### config.mk
export PLATFORM = asap7
export DESIGN_NAME = wb_cfg_slave
export DESIGN_NICKNAME = d
export VERILOG_FILES = /design/src/rtl/wb_cfg_pkg.sv /design/src/rtl/wb_cfg_decode.sv /design/src/rtl/wb_cfg_slave.sv
export SDC_FILE = /design/constraint.sdc
export NUM_CORES = 1
export LEC_CHECK = 0
export BUFFER_PORTS_ARGS = -buffer_cell BUFx4_ASAP7_75t_R
export CORE_MARGIN = 1
export CORE_UTILIZATION = 52
export CORNER = BC
export DETAILED_ROUTE_END_ITERATION = 10
export GPL_TIMING_DRIVEN = 0
export PLACE_DENSITY_LB_ADDON = 0.3
export SLEW_MARGIN = 20
export SYNTH_ARGS = -nofsm -noshare
export SYNTH_HDL_FRONTEND = slang
export SYNTH_SLANG_ARGS = --single-unit
### constraint.sdc
# times in ps, capacitances in fF
create_clock -name clk -period 550 [get_ports clk]
set_input_delay 55 -clock clk [delete_from_list [all_inputs] [get_ports clk]]
set_output_delay 55 -clock clk [all_outputs]
set_load 5 [all_outputs]
### src/rtl/wb_cfg_pkg.sv
// Shared types for the Wishbone configuration-space slave: register map,
// FSM state encoding and the offset legality helper.
package wb_cfg_pkg;

    // Every legal 12-bit configuration offset, word aligned.
    typedef enum logic [11:0] {
        VENDOR_DEVICE_ID = 12'h000, REG_004 = 12'h004, CLASS_REVISION = 12'h008, REG_00C = 12'h00C,
        REG_010 = 12'h010, REG_014 = 12'h014, REG_018 = 12'h018, REG_01C = 12'h01C,
        REG_020 = 12'h020, REG_024 = 12'h024, REG_028 = 12'h028, REG_02C = 12'h02C,
        REG_030 = 12'h030, REG_034 = 12'h034, REG_038 = 12'h038, REG_03C = 12'h03C,
        REG_100 = 12'h100, REG_104 = 12'h104, REG_108 = 12'h108, REG_10C = 12'h10C,
        REG_110 = 12'h110, REG_114 = 12'h114, REG_118 = 12'h118, REG_11C = 12'h11C,
        REG_120 = 12'h120, REG_124 = 12'h124, REG_128 = 12'h128, REG_12C = 12'h12C,
        REG_130 = 12'h130, REG_134 = 12'h134, REG_138 = 12'h138, REG_13C = 12'h13C,
        REG_140 = 12'h140, REG_144 = 12'h144, REG_148 = 12'h148, REG_14C = 12'h14C,
        REG_150 = 12'h150, REG_154 = 12'h154, REG_158 = 12'h158, REG_15C = 12'h15C,
        REG_160 = 12'h160, REG_164 = 12'h164, REG_168 = 12'h168,
        REG_180 = 12'h180, REG_184 = 12'h184, REG_188 = 12'h188, REG_18C = 12'h18C,
        REG_190 = 12'h190, REG_194 = 12'h194, REG_198 = 12'h198, REG_19C = 12'h19C,
        REG_1A0 = 12'h1A0, REG_1A4 = 12'h1A4, REG_1A8 = 12'h1A8, REG_1AC = 12'h1AC,
        REG_1B0 = 12'h1B0, REG_1B4 = 12'h1B4, REG_1B8 = 12'h1B8, REG_1BC = 12'h1BC,
        REG_1C0 = 12'h1C0, REG_1C4 = 12'h1C4, REG_1C8 = 12'h1C8, REG_1CC = 12'h1CC,
        REG_1D0 = 12'h1D0, REG_1D4 = 12'h1D4, REG_1D8 = 12'h1D8, REG_1DC = 12'h1DC,
        REG_1E0 = 12'h1E0, REG_1E4 = 12'h1E4, REG_1E8 = 12'h1E8, REG_1EC = 12'h1EC,
        REG_1F0 = 12'h1F0
    } config_reg_addr_t;

    typedef enum logic [2:0] {
        IDLE  = 3'd0,
        REQ   = 3'd1,
        ACK   = 3'd2,
        ERR   = 3'd3,
        DRAIN = 3'd4
    } wb_cfg_state_t;

    // True exactly for the members of config_reg_addr_t (three word-stepped windows).
    function automatic logic cfg_addr_legal(input logic [11:0] offset);
        logic aligned;
        aligned = (offset[1:0] == 2'b00);
        return aligned && ((offset <= 12'h03C) ||
                           (offset >= 12'h100 && offset <= 12'h168) ||
                           (offset >= 12'h180 && offset <= 12'h1F0));
    endfunction

endpackage

### src/rtl/wb_cfg_decode.sv
// Combinational offset decode: legality and read-only register detection.
module wb_cfg_decode
    import wb_cfg_pkg::*;
(
    input  logic [11:0] offset_i,
    output logic        legal_o,
    output logic        ro_o
);

    // Legal map lookup and read-only identification.
    always_comb begin
        legal_o = cfg_addr_legal(offset_i);
        ro_o    = (offset_i == VENDOR_DEVICE_ID) || (offset_i == CLASS_REVISION);
    end

endmodule

### src/rtl/wb_cfg_slave.sv
// Wishbone classic slave bridging the configuration-space window onto a
// simple register-file request/ready interface.
// Optional feature: define WB_CFG_TIMEOUT_EN to enable the REQ/DRAIN timeout.
module wb_cfg_slave
    import wb_cfg_pkg::*;
#(
    parameter int unsigned TIMEOUT_CYCLES = 16
) (
    input  logic        clk,
    input  logic        rst_n,
    input  logic        wb_cyc_i,
    input  logic        wb_stb_i,
    input  logic        wb_we_i,
    input  logic [31:0] wb_adr_i,
    input  logic [3:0]  wb_sel_i,
    input  logic [31:0] wb_dat_i,
    output logic [31:0] wb_dat_o,
    output logic        wb_ack_o,
    output logic        wb_err_o,
    input  logic [31:0] conf_base_i,
    output logic        reg_req_o,
    output logic        reg_we_o,
    output logic [11:0] reg_addr_o,
    output logic [3:0]  reg_be_o,
    output logic [31:0] reg_wdata_o,
    input  logic        reg_rdy_i,
    input  logic [31:0] reg_rdata_i,
    output logic        busy_o
);

    wb_cfg_state_t state_q, state_d;
    logic [11:0]   addr_q, addr_d;
    logic          we_q, we_d;
    logic [3:0]    be_q, be_d;
    logic [31:0]   wdata_q, wdata_d;
    logic [31:0]   rdata_q, rdata_d;

    logic hit;
    logic legal;
    logic ro;
    logic bad_access;
    logic timeout;
    logic unused_base;

    wb_cfg_decode u_decode (
        .offset_i (wb_adr_i[11:0]),
        .legal_o  (legal),
        .ro_o     (ro)
    );

    // Window hit and access-level error qualification.
    always_comb begin
        unused_base = ^conf_base_i[11:0];
        hit         = wb_cyc_i && wb_stb_i && (wb_adr_i[31:12] == conf_base_i[31:12]);
        bad_access  = !legal || (wb_adr_i[1:0] != 2'b00) || (wb_sel_i == 4'h0);
    end

`ifdef WB_CFG_TIMEOUT_EN
    logic [7:0] tmo_cnt_q, tmo_cnt_d;

    // Count cycles spent waiting on the register file; cleared everywhere else.
    always_comb begin
        tmo_cnt_d = '0;
        if (state_q == REQ || state_q == DRAIN) begin
            tmo_cnt_d = tmo_cnt_q + 8'd1;
        end
        timeout = (tmo_cnt_q == 8'(TIMEOUT_CYCLES - 1)) && !reg_rdy_i;
    end

    // Timeout counter register.
    always_ff @(posedge clk) begin
        if (!rst_n) begin
            tmo_cnt_q <= '0;
        end else begin
            tmo_cnt_q <= tmo_cnt_d;
        end
    end
`else
    logic [7:0] unused_tmo;

    // No counter: the timeout parameter is kept only for interface compatibility.
    always_comb begin
        unused_tmo = 8'(TIMEOUT_CYCLES);
        timeout    = 1'b0;
    end
`endif

    // Next-state and capture logic.
    always_comb begin
        state_d = state_q;
        addr_d  = addr_q;
        we_d    = we_q;
        be_d    = be_q;
        wdata_d = wdata_q;
        rdata_d = rdata_q;
        case (state_q)
            IDLE: begin
                if (hit) begin
                    if (bad_access) begin
                        state_d = ERR;
                    end else if (wb_we_i && ro) begin
                        state_d = ACK;
                        rdata_d = '0;
                    end else begin
                        state_d = REQ;
                        addr_d  = wb_adr_i[11:0];
                        we_d    = wb_we_i;
                        be_d    = wb_sel_i;
                        wdata_d = wb_dat_i;
                        rdata_d = '0;
                    end
                end
            end
            REQ: begin
                if (!wb_cyc_i) begin
                    state_d = (reg_rdy_i || timeout) ? IDLE : DRAIN;
                end else if (reg_rdy_i) begin
                    state_d = ACK;
                    if (!we_q) begin
                        rdata_d = reg_rdata_i;
                    end
                end else if (timeout) begin
                    state_d = ERR;
                end
            end
            DRAIN: begin
                if (reg_rdy_i || timeout) begin
                    state_d = IDLE;
                end
            end
            ACK: begin
                state_d = IDLE;
                rdata_d = '0;
            end
            ERR: begin
                state_d = IDLE;
            end
            default: begin
                state_d = IDLE;
            end
        endcase
    end

    // State and captured-field registers.
    always_ff @(posedge clk) begin
        if (!rst_n) begin
            state_q <= IDLE;
            addr_q  <= '0;
            we_q    <= 1'b0;
            be_q    <= '0;
            wdata_q <= '0;
            rdata_q <= '0;
        end else begin
            state_q <= state_d;
            addr_q  <= addr_d;
            we_q    <= we_d;
            be_q    <= be_d;
            wdata_q <= wdata_d;
            rdata_q <= rdata_d;
        end
    end

    // Outputs decoded from the current state and captured fields.
    always_comb begin
        wb_ack_o    = (state_q == ACK);
        wb_err_o    = (state_q == ERR);
        wb_dat_o    = (state_q == ACK) ? rdata_q : '0;
        reg_req_o   = (state_q == REQ) || (state_q == DRAIN);
        busy_o      = (state_q != IDLE);
        reg_addr_o  = addr_q;
        reg_we_o    = we_q;
        reg_be_o    = be_q;
        reg_wdata_o = wdata_q;
    end

endmodule
==> impl_metrics.ini, run 1 <==
[outcome]
status = completed

[critical_path]
r2r_end = reg_wdata_o[22]
crit_required_ps = 495
path_cells = INVx1 -> OR3x1 -> BUFx2 -> BUFx2 -> NOR2x1 -> BUFx4
critPathLaunch = state_q[2]
reg2reg_depth = 7
worstReg2RegStart = state_q[1]
end_kind = primary output
arrival_ps = 221
slowest_delay_ps = 46
critical-path-top-cell-by-count = BUFx2
critPathSlowestCell = DFFHQNx1
cp_max_fo = 10
critical_path_class = flip-flop to primary output
crit_end = wb_dat_o[12]
start_kind = flip-flop
regToRegSetupSlack_ps = 345

[timing]
slew_violations = 0
clock_skew_ps = 2.925
tns_ps = 0
period_share = 0.5019
slew_headroom = 0.8620
clock.fmax_mhz = 3623
rsz0062_at_grt = false
finalSetupViolCount = 0
min_period_ps = 276.0
hold_violations = 0
worst_slew_pin_slew_ps = 44.17
final.setup.worst_slack_ps = 274.0

[power]
power_density_nw_per_um2 = 7557
p_leak_nw = 63.01
power.total_mw = 0.6629
ir_worst_vdd_v = 0.005089

[clocking]
clkLatencyLatePin_ps = 48
cts_buffers = 9
clkTransAtPathRegs_ps = 22
cts.repair.resized = 0
cts_tree = built
cts_hold_buf = 0
htree_num_levels = 3
cts_setup_buffers = 0
cts_sinks = 84
clk_root_buffer_cell = BUFx4
max-clock-path-buffers = 2

[floorplanning]
start_util = 0.5255
fp.dieH_um = 12.88
die_width_um = 12.88
placeableCoreArea_sq_um = 117.2
rows = 40
io-pin-count = 223
die_area_sq_um = 166.0

[finish]
layout-drive-gt1-share = 0.5852
area_growth_pct = 42.39
fin_nets = 861
diodes = 0
fillers = 608

[synth]
synth-seq-cells = 84
mappedNetlistArea_sq_um = 61.60
syn-num-nets = 640
synth-main-ff-cell = DFFHQNx1
yosysUniqueCellTypes = 28
syn_avg_cell_area_sq_um = 0.1227
ys_warn_count = 1
synthCells = 502
synth-seq-area-share = 0.3976
synthArstFlopShare = 0

[place]
preCtsSetupSlack_ps = 264.6
globalplace.congestion = 0.5551
io_buffers = 210
place_hpwl_um = 1204

[detailed_routing]
drt.antenna.violating_nets = 0
wl_per_cell_um = 1.827
first_pass_iters = 4
vias_per_cell = 6.298
totalWireLength_um = 1476
num_vias = 5089
remaining_drc_errors = 0
drtIter0Drc = 113

[global_route]
grt_pass1_wl_um = 2367
grt_max_degree = 16
overflow = 0
grtUsageTotal = 0.1093
grt_pass1_vias = 5264

[hold_path]
hp-class = input port to flip-flop

[job]
drv_cap = 0
critical path, delay by kind of cell, from the launching register on:
family                 cells  cell delay (ps)
buffers and inverters      4               89
flip-flops                 1               46
AND/OR/NAND/NOR            2               33
metrics by stage:
step | utilization | instances | area [sq um] | hold WS, ps
floorplan | - | 502 | 61.60 | 55.12
CTS | 0.7483 | 808 | 87.71 | 28.77
finish | 0.7483 | 808 | 87.71 | 29.30
detailed placement | 0.7282 | 792 | 85.37 | 40.68
global placement | 0.7282 | 792 | 85.37 | 40.52
global route | 0.7483 | 808 | 87.71 | 26.65
per-layer routing:
layer | wire length, um | track usage | up-vias
M4 | 174 | 0.05584 | 117
M1 | - | - | 2069
M6 | 0 | 0 | 0
M5 | 106 | 0.04970 | 0
M7 | 0 | 0 | -
M2 | 515 | 0.2179 | 2537
M3 | 680 | 0.2144 | 366
cell families after synthesis:
kind of cell | share of synthesized area
buf+inv | 0.1309
simple gates | 0.1991
compound gates | 0.2357
flops | 0.3976
xor+xnor | 0.03669
how the worst min path moves through the flow:
| stage | from | to | slack, ps | cells after the start |
|---|---|---|---|---|
| CTS | wb_dat_i[15] | reg_wdata_o[15] | 29 | 2 |
| global route | wb_dat_i[13] | reg_wdata_o[13] | 27 | 2 |
| finish | wb_dat_i[30] | reg_wdata_o[30] | 29 | 2 |
| global placement | reg_addr_o[1] | reg_addr_o[1] | 41 | 2 |
| floorplan | reg_addr_o[0] | reg_addr_o[0] | 55 | 2 |
| detailed placement | reg_addr_o[0] | reg_addr_o[0] | 41 | 2 |
synth_stat cells (3+ instances only):
cell / count / area share
NOR2x1: 34 / 0.048
DFFHQNx1: 84 / 0.40
AND2x2: 38 / 0.054
AO21x2: 30 / 0.050
NAND2x1: 44 / 0.062
OR3x1: 3 / 0.0043
BUFx12f: 3 / 0.013
INVx1: 104 / 0.074
BUFx6f: 4 / 0.0095
OA211x2: 79 / 0.15
AND3x1: 8 / 0.011
XOR2x2: 13 / 0.034
OR4x1: 9 / 0.015
BUFx3: 7 / 0.0099
AO21x1: 4 / 0.0057
BUFx2: 21 / 0.025
flip-flops by register name, indices dropped and copies added, names as in the netlist:
name and flops:
reg_addr_o 12, state_q 3, reg_be_o 4, reg_we_o 1, rdata_q 32, reg_wdata_o 32
where the power goes:
| part | leakage, nW | internal, mW | total (mW) | switching [mW] |
|---|---|---|---|---|
| sequential | 13.9 | 0.244 | 0.251 | 0.00716 |
| combinational | 47.4 | 0.110 | 0.235 | 0.125 |
| clock | 1.80 | 0.0863 | 0.176 | 0.0900 |
placed cells by master, fill, tap and decap left out:
| cell | instances |
|---|---|
| OR5x1 | 2 |
| OA211x2 | 79 |
| INVx1 | 104 |
| OAI21x1 | 2 |
| BUFx2 | 21 |
| AOI211x1 | 1 |
| OR4x1 | 9 |
| INVx6 | 1 |
| OR3x1 | 3 |
| BUFx3 | 7 |
| AO32x1 | 2 |
| OAI22x1 | 2 |
| OA21x2 | 2 |
| INVx3 | 1 |
| BUFx12 | 1 |
| AND3x1 | 8 |
| NAND2x1 | 44 |
| INVx5 | 1 |
| AO22x1 | 1 |
| AO221x2 | 1 |
| AO222x2 | 1 |
| AO21x2 | 30 |
| BUFx4f | 1 |
| BUFx4 | 219 |
| XOR2x2 | 13 |
| NOR2x1 | 34 |
| AND2x2 | 38 |
| AO33x2 | 1 |
| BUFx6f | 4 |
| BUFx12f | 3 |
| AO21x1 | 4 |
| XOR2x1 | 1 |
| CKINVDCx6p67 | 1 |
| BUFx24 | 1 |
| DFFHQNx1 | 84 |
| AO221x1 | 1 |
final cells by class:
cell class                      instances  area, sq um  share of cell area
Clock inverter                          4       0.6415            0.007314
Clock buffer                           12        1.706             0.01945
Sequential cell                        84        24.49              0.2793
Timing Repair Buffer                  210        21.43              0.2443
Inverter                              104        4.549             0.05186
Buffer                                 35        3.514             0.04006
Multi-Input combinational cell        279        29.04              0.3311
Tap cell                               80        2.333             0.02660
(Power assumes the default switching activity.)
==> run 2, diff against run 1 <==
Settings changed: CORE_UTILIZATION 52 to 44.
Clock period 550 ps to 230 ps, I/O delays scaled along.
==> impl_metrics.ini, run 2 (synthesis gave the netlist of run 1 again) <==
[timing]
slew_headroom = 0.8688
holdWs_ps = 4.386
min_period_ps = 223.9
hold_violations = 0
clock_skew_ps = 2.979
rsz0062_at_grt = true
period_share = 0.9737
slew_violations = 0
clock.fmax_mhz = 4465
finalSetupViolCount = 0
worst_slew_pin_slew_ps = 41.97
final.setup.worst_slack_ps = 6.053

[floorplanning]
fp.dieH_um = 13.83
placeableCoreArea_sq_um = 136.7
die_width_um = 13.83
die_area_sq_um = 191.3
io-pin-count = 223
start_util = 0.4507
rows = 43

[detailed_routing]
first_pass_iters = 4
vias_per_cell = 6.182
wl_per_cell_um = 1.802
remaining_drc_errors = 0
drt.antenna.violating_nets = 0
m4_length_um = 158
m2_length_um = 552
wl_m3_um = 742
num_vias = 5310
totalWireLength_um = 1548
drtIter0Drc = 83

[clocking]
cts_tree = built
htree_num_levels = 3
max-clock-path-buffers = 2
cts_sinks = 84
clk_root_buffer_cell = BUFx4
cts_buffers = 9
clkTransAtPathRegs_ps = 19
clkLatencyLatePin_ps = 47

[critical_path]
arrival_ps = 201
end_kind = primary output
start_kind = flip-flop
critical_path_class = flip-flop to primary output
worstReg2RegStart = state_q[2]
crit_required_ps = 207
critPathLaunch = state_q[0]
cp_max_fo = 10

[global_route]
grt_pass1_wl_um = 2505
grtUsageTotal = 0.09980
grt_max_degree = 15
overflow = 0
grt_pass1_vias = 5494

[hold_path]
hp-start = wb_cyc_i
hp-class = input port to flip-flop

[place]
place_hpwl_um = 1217
preCtsSetupSlack_ps = -25.48
globalplace.congestion = 0.5526
io_buffers = 210

[outcome]
status = completed

[finish]
area_growth_pct = 48.38
fillers = 696
layout-drive-gt1-share = 0.6119
fin_util = 0.6688
register_area_sq_um = 24.51
diodes = 0
multi_input_area_sq_um = 29.04
layout_common_cells = BUFx4, INVx1, DFFHQNx1, OA211x2, BUFx2
layout_commonest_cell = BUFx4
fin_nets = 906

[job]
drv_cap = 0

[power]
power_density_nw_per_um2 = 17560
p_leak_nw = 65.77
ir_worst_vdd_v = 0.01017
-- run 2: final cells by class --
cell class	instances	share of cell area
plain buffers	35	0.04131
clock buffers	13	0.01898
clock inverters	3	0.005424
inverters	104	0.04993
multi-input cells	279	0.3178
flip-flops and latches	84	0.2681
well taps	86	0.02744
repair buffers	255	0.2710
-- run 2: path summary, 6_finish.rpt --
| check | depth (start not counted) | slack (ps) | end |
|---|---|---|---|
| max reg2reg | 8 | 28 | reg_wdata_o[22] |
| min reg2reg | 2 | 41 | reg_addr_o[9] |
| min | 3 | 4 | state_q[2] |
| max | 6 | 6 | wb_dat_o[3] |
-- run 2: worst max-delay path: stages, from the launching register on --
cell and delay [ps]:
DFFHQNx1 46, INVx2 11, OR3x1 23, BUFx4f 19
BUFx6f 20, NOR2x1 9, BUFx4 22
-- run 2: repair_timing --
item | 4_1_cts | 5_1_grt
pin swaps | 0 | 0
endpoints found under the setup margin | 30 | 30
gates cloned | 0 | 1
endpoints found under the hold margin | 43 | 0
hold buffers | 43 | 0
setup buffers | 1 | 0
resized for setup | 10 | 5
-- run 2: metal layers --
metal | global-route usage | vias to the layer above | share of wire
M3 | 0.1996 | 381 | 0.48
M5 | 0.04539 | 0 | 0.062
M2 | 0.2002 | 2653 | 0.36
M6 | 0 | 0 | 0
M7 | 0 | - | 0
M4 | 0.04453 | 117 | 0.10
M1 | - | 2159 | -
-- run 2: stage by stage --
step	std cells	TNS [ps]	total power [mW]	instance area, sq um
final	859	0	1.605	91.40
after global routing	859	-28.89	1.656	91.40
after CTS	858	0	1.606	91.23
after detailed placement	798	-1659	1.188	85.54
after global placement	798	-1499	1.183	85.54
after floorplan	502	0	1.032	61.60
-- run 2: report_power, final --
part	leakage, nW	switching (mW)	total (mW)	internal [mW]
Combinational	50.2	0.308	0.599	0.291
Clock	1.68	0.202	0.403	0.201
Sequential	13.9	0.0174	0.603	0.585
Total	65.8	0.527	1.61	1.08
==> run 3, diff against run 2 <==
Settings changed: CORE_UTILIZATION 44 to 45, CTS_BUF_LIST set to BUFx8_ASAP7_75t_R.
==> impl_metrics.ini, run 3 (synthesis gave the netlist of run 1 again) <==
[clocking]
clk_root_buffer_cell = BUFx8
htree_num_levels = 3
clkLatencyLatePin_ps = 41
cts_buffers = 9
clkTransAtPathRegs_ps = 14
max-clock-path-buffers = 2
cts_tree = built
cts_sinks = 84

[power]
p_leak_nw = 63.79
power.total_mw = 1.605
ir_worst_vdd_v = 0.008463
power_density_nw_per_um2 = 18180

[job]
drv_cap = 0

[timing]
finalSetupViolCount = 0
slew_headroom = 0.8654
min_period_ps = 220.2
hold_violations = 0
final.setup.worst_slack_ps = 9.778
clock_skew_ps = 2.522
rsz0062_at_grt = false
period_share = 0.9575
tns_ps = 0
worst_slew_pin_slew_ps = 43.06
slew_violations = 0
holdWs_ps = 6.013
clock.fmax_mhz = 4541

[hold_path]
min_path_cells = 2
hp-start = wb_dat_i[18]
hold_path_end = reg_wdata_o[18]
hp-class = input port to flip-flop

[detailed_routing]
wl_m3_um = 667
drtIter0Drc = 106
drt.antenna.violating_nets = 0
wl_per_cell_um = 1.813
vias_per_cell = 6.283
num_vias = 5114
first_pass_iters = 4
remaining_drc_errors = 0
totalWireLength_um = 1476
m2_length_um = 545
m4_length_um = 168

[critical_path]
arrival_ps = 197
r2r_end = reg_wdata_o[26]
reg2reg_depth = 8
worstReg2RegStart = state_q[2]
regToRegSetupSlack_ps = 24
start_kind = flip-flop
crit_required_ps = 207
critical_path_class = flip-flop to primary output
end_kind = primary output
cp_max_fo = 10

[finish]
layout_common_cells = BUFx4, INVx1, DFFHQNx1, OA211x2, NAND2x1
diodes = 0
area_growth_pct = 43.29
fin_nets = 862
fin_util = 0.6518
finalInstanceArea_sq_um = 88.27
fillers = 756
layout_commonest_cell = BUFx4
final_cell_count_no_fill = 814
layout-drive-gt1-share = 0.5865

[place]
io_buffers = 210
place_inst = 798
place_area_sq_um = 85.54
globalplace.congestion = 0.5431
preCtsSetupSlack_ps = -23.80
place_hpwl_um = 1181

[floorplanning]
die_width_um = 13.70
placeableCoreArea_sq_um = 135.4
rows = 43
io-pin-count = 223
start_util = 0.4549
die_area_sq_um = 187.7
fp.dieH_um = 13.70

[global_route]
grt_use_m3 = 0.1787
grt_pass1_wl_um = 2409
grtUsagem2 = 0.2035
overflow = 0
grtUsageTotal = 0.09724
grt_use_m4 = 0.05390
grt_max_degree = 15
grt_pass1_vias = 5074
grt_busiest_layer = M2

[outcome]
status = completed
==> run 3: worst max-delay path by stage <==
stage | startpoint | end | slack (ps) | cells past startpoint
floorplan | conf_base_i[17] | rdata_q[10] | 7 | 8
global placement | wb_adr_i[17] | rdata_q[26] | -23 | 9
detailed placement | wb_adr_i[17] | rdata_q[30] | -24 | 9
CTS | state_q[2] | wb_dat_o[19] | -5 | 6
global route | state_q[2] | wb_dat_o[14] | 2 | 6
finish | state_q[2] | wb_dat_o[6] | 10 | 6
==> run 3: per-layer routing <==
layer,vias up,share of wire
M4,117,0.11
M3,362,0.45
M6,0,0
M2,2565,0.37
M1,2070,-
M5,0,0.064
M7,-,0
==> run 3: layout make-up <==
| class | count | area, sq um | area share |
|---|---|---|---|
| Clock buffer | 10 | 1.750 | 0.01982 |
| Tap cell | 86 | 2.508 | 0.02841 |
| Buffer | 35 | 3.747 | 0.04245 |
| Multi-Input combinational cell | 279 | 29.04 | 0.3290 |
| Timing Repair Buffer | 211 | 21.52 | 0.2438 |
| Clock inverter | 5 | 0.6415 | 0.007268 |
| Inverter | 104 | 4.564 | 0.05170 |
| Sequential cell | 84 | 24.49 | 0.2775 |
==> run 3: critical path, stage by stage (launching register included) <==
cell,delay (ps)
DFFHQNx1,45
INVx1,15
OR3x1,22
BUFx3,19
BUFx6f,20
NOR2x1,9
BUFx4,22
==> run 3: where the power goes <==
part	internal [mW]	switching [mW]
clock	0.210	0.211
sequential	0.589	0.0178
combinational	0.275	0.301
total	1.07	0.531
==> run 3: timing repair <==
| item | CTS | global route |
|---|---|---|
| pin swaps | 0 | 0 |
| setup buffers | 0 | 1 |
| gates resized for setup | 0 | 11 |
| setup endpoints to repair | 30 | 30 |
| hold buffers | 0 | 0 |
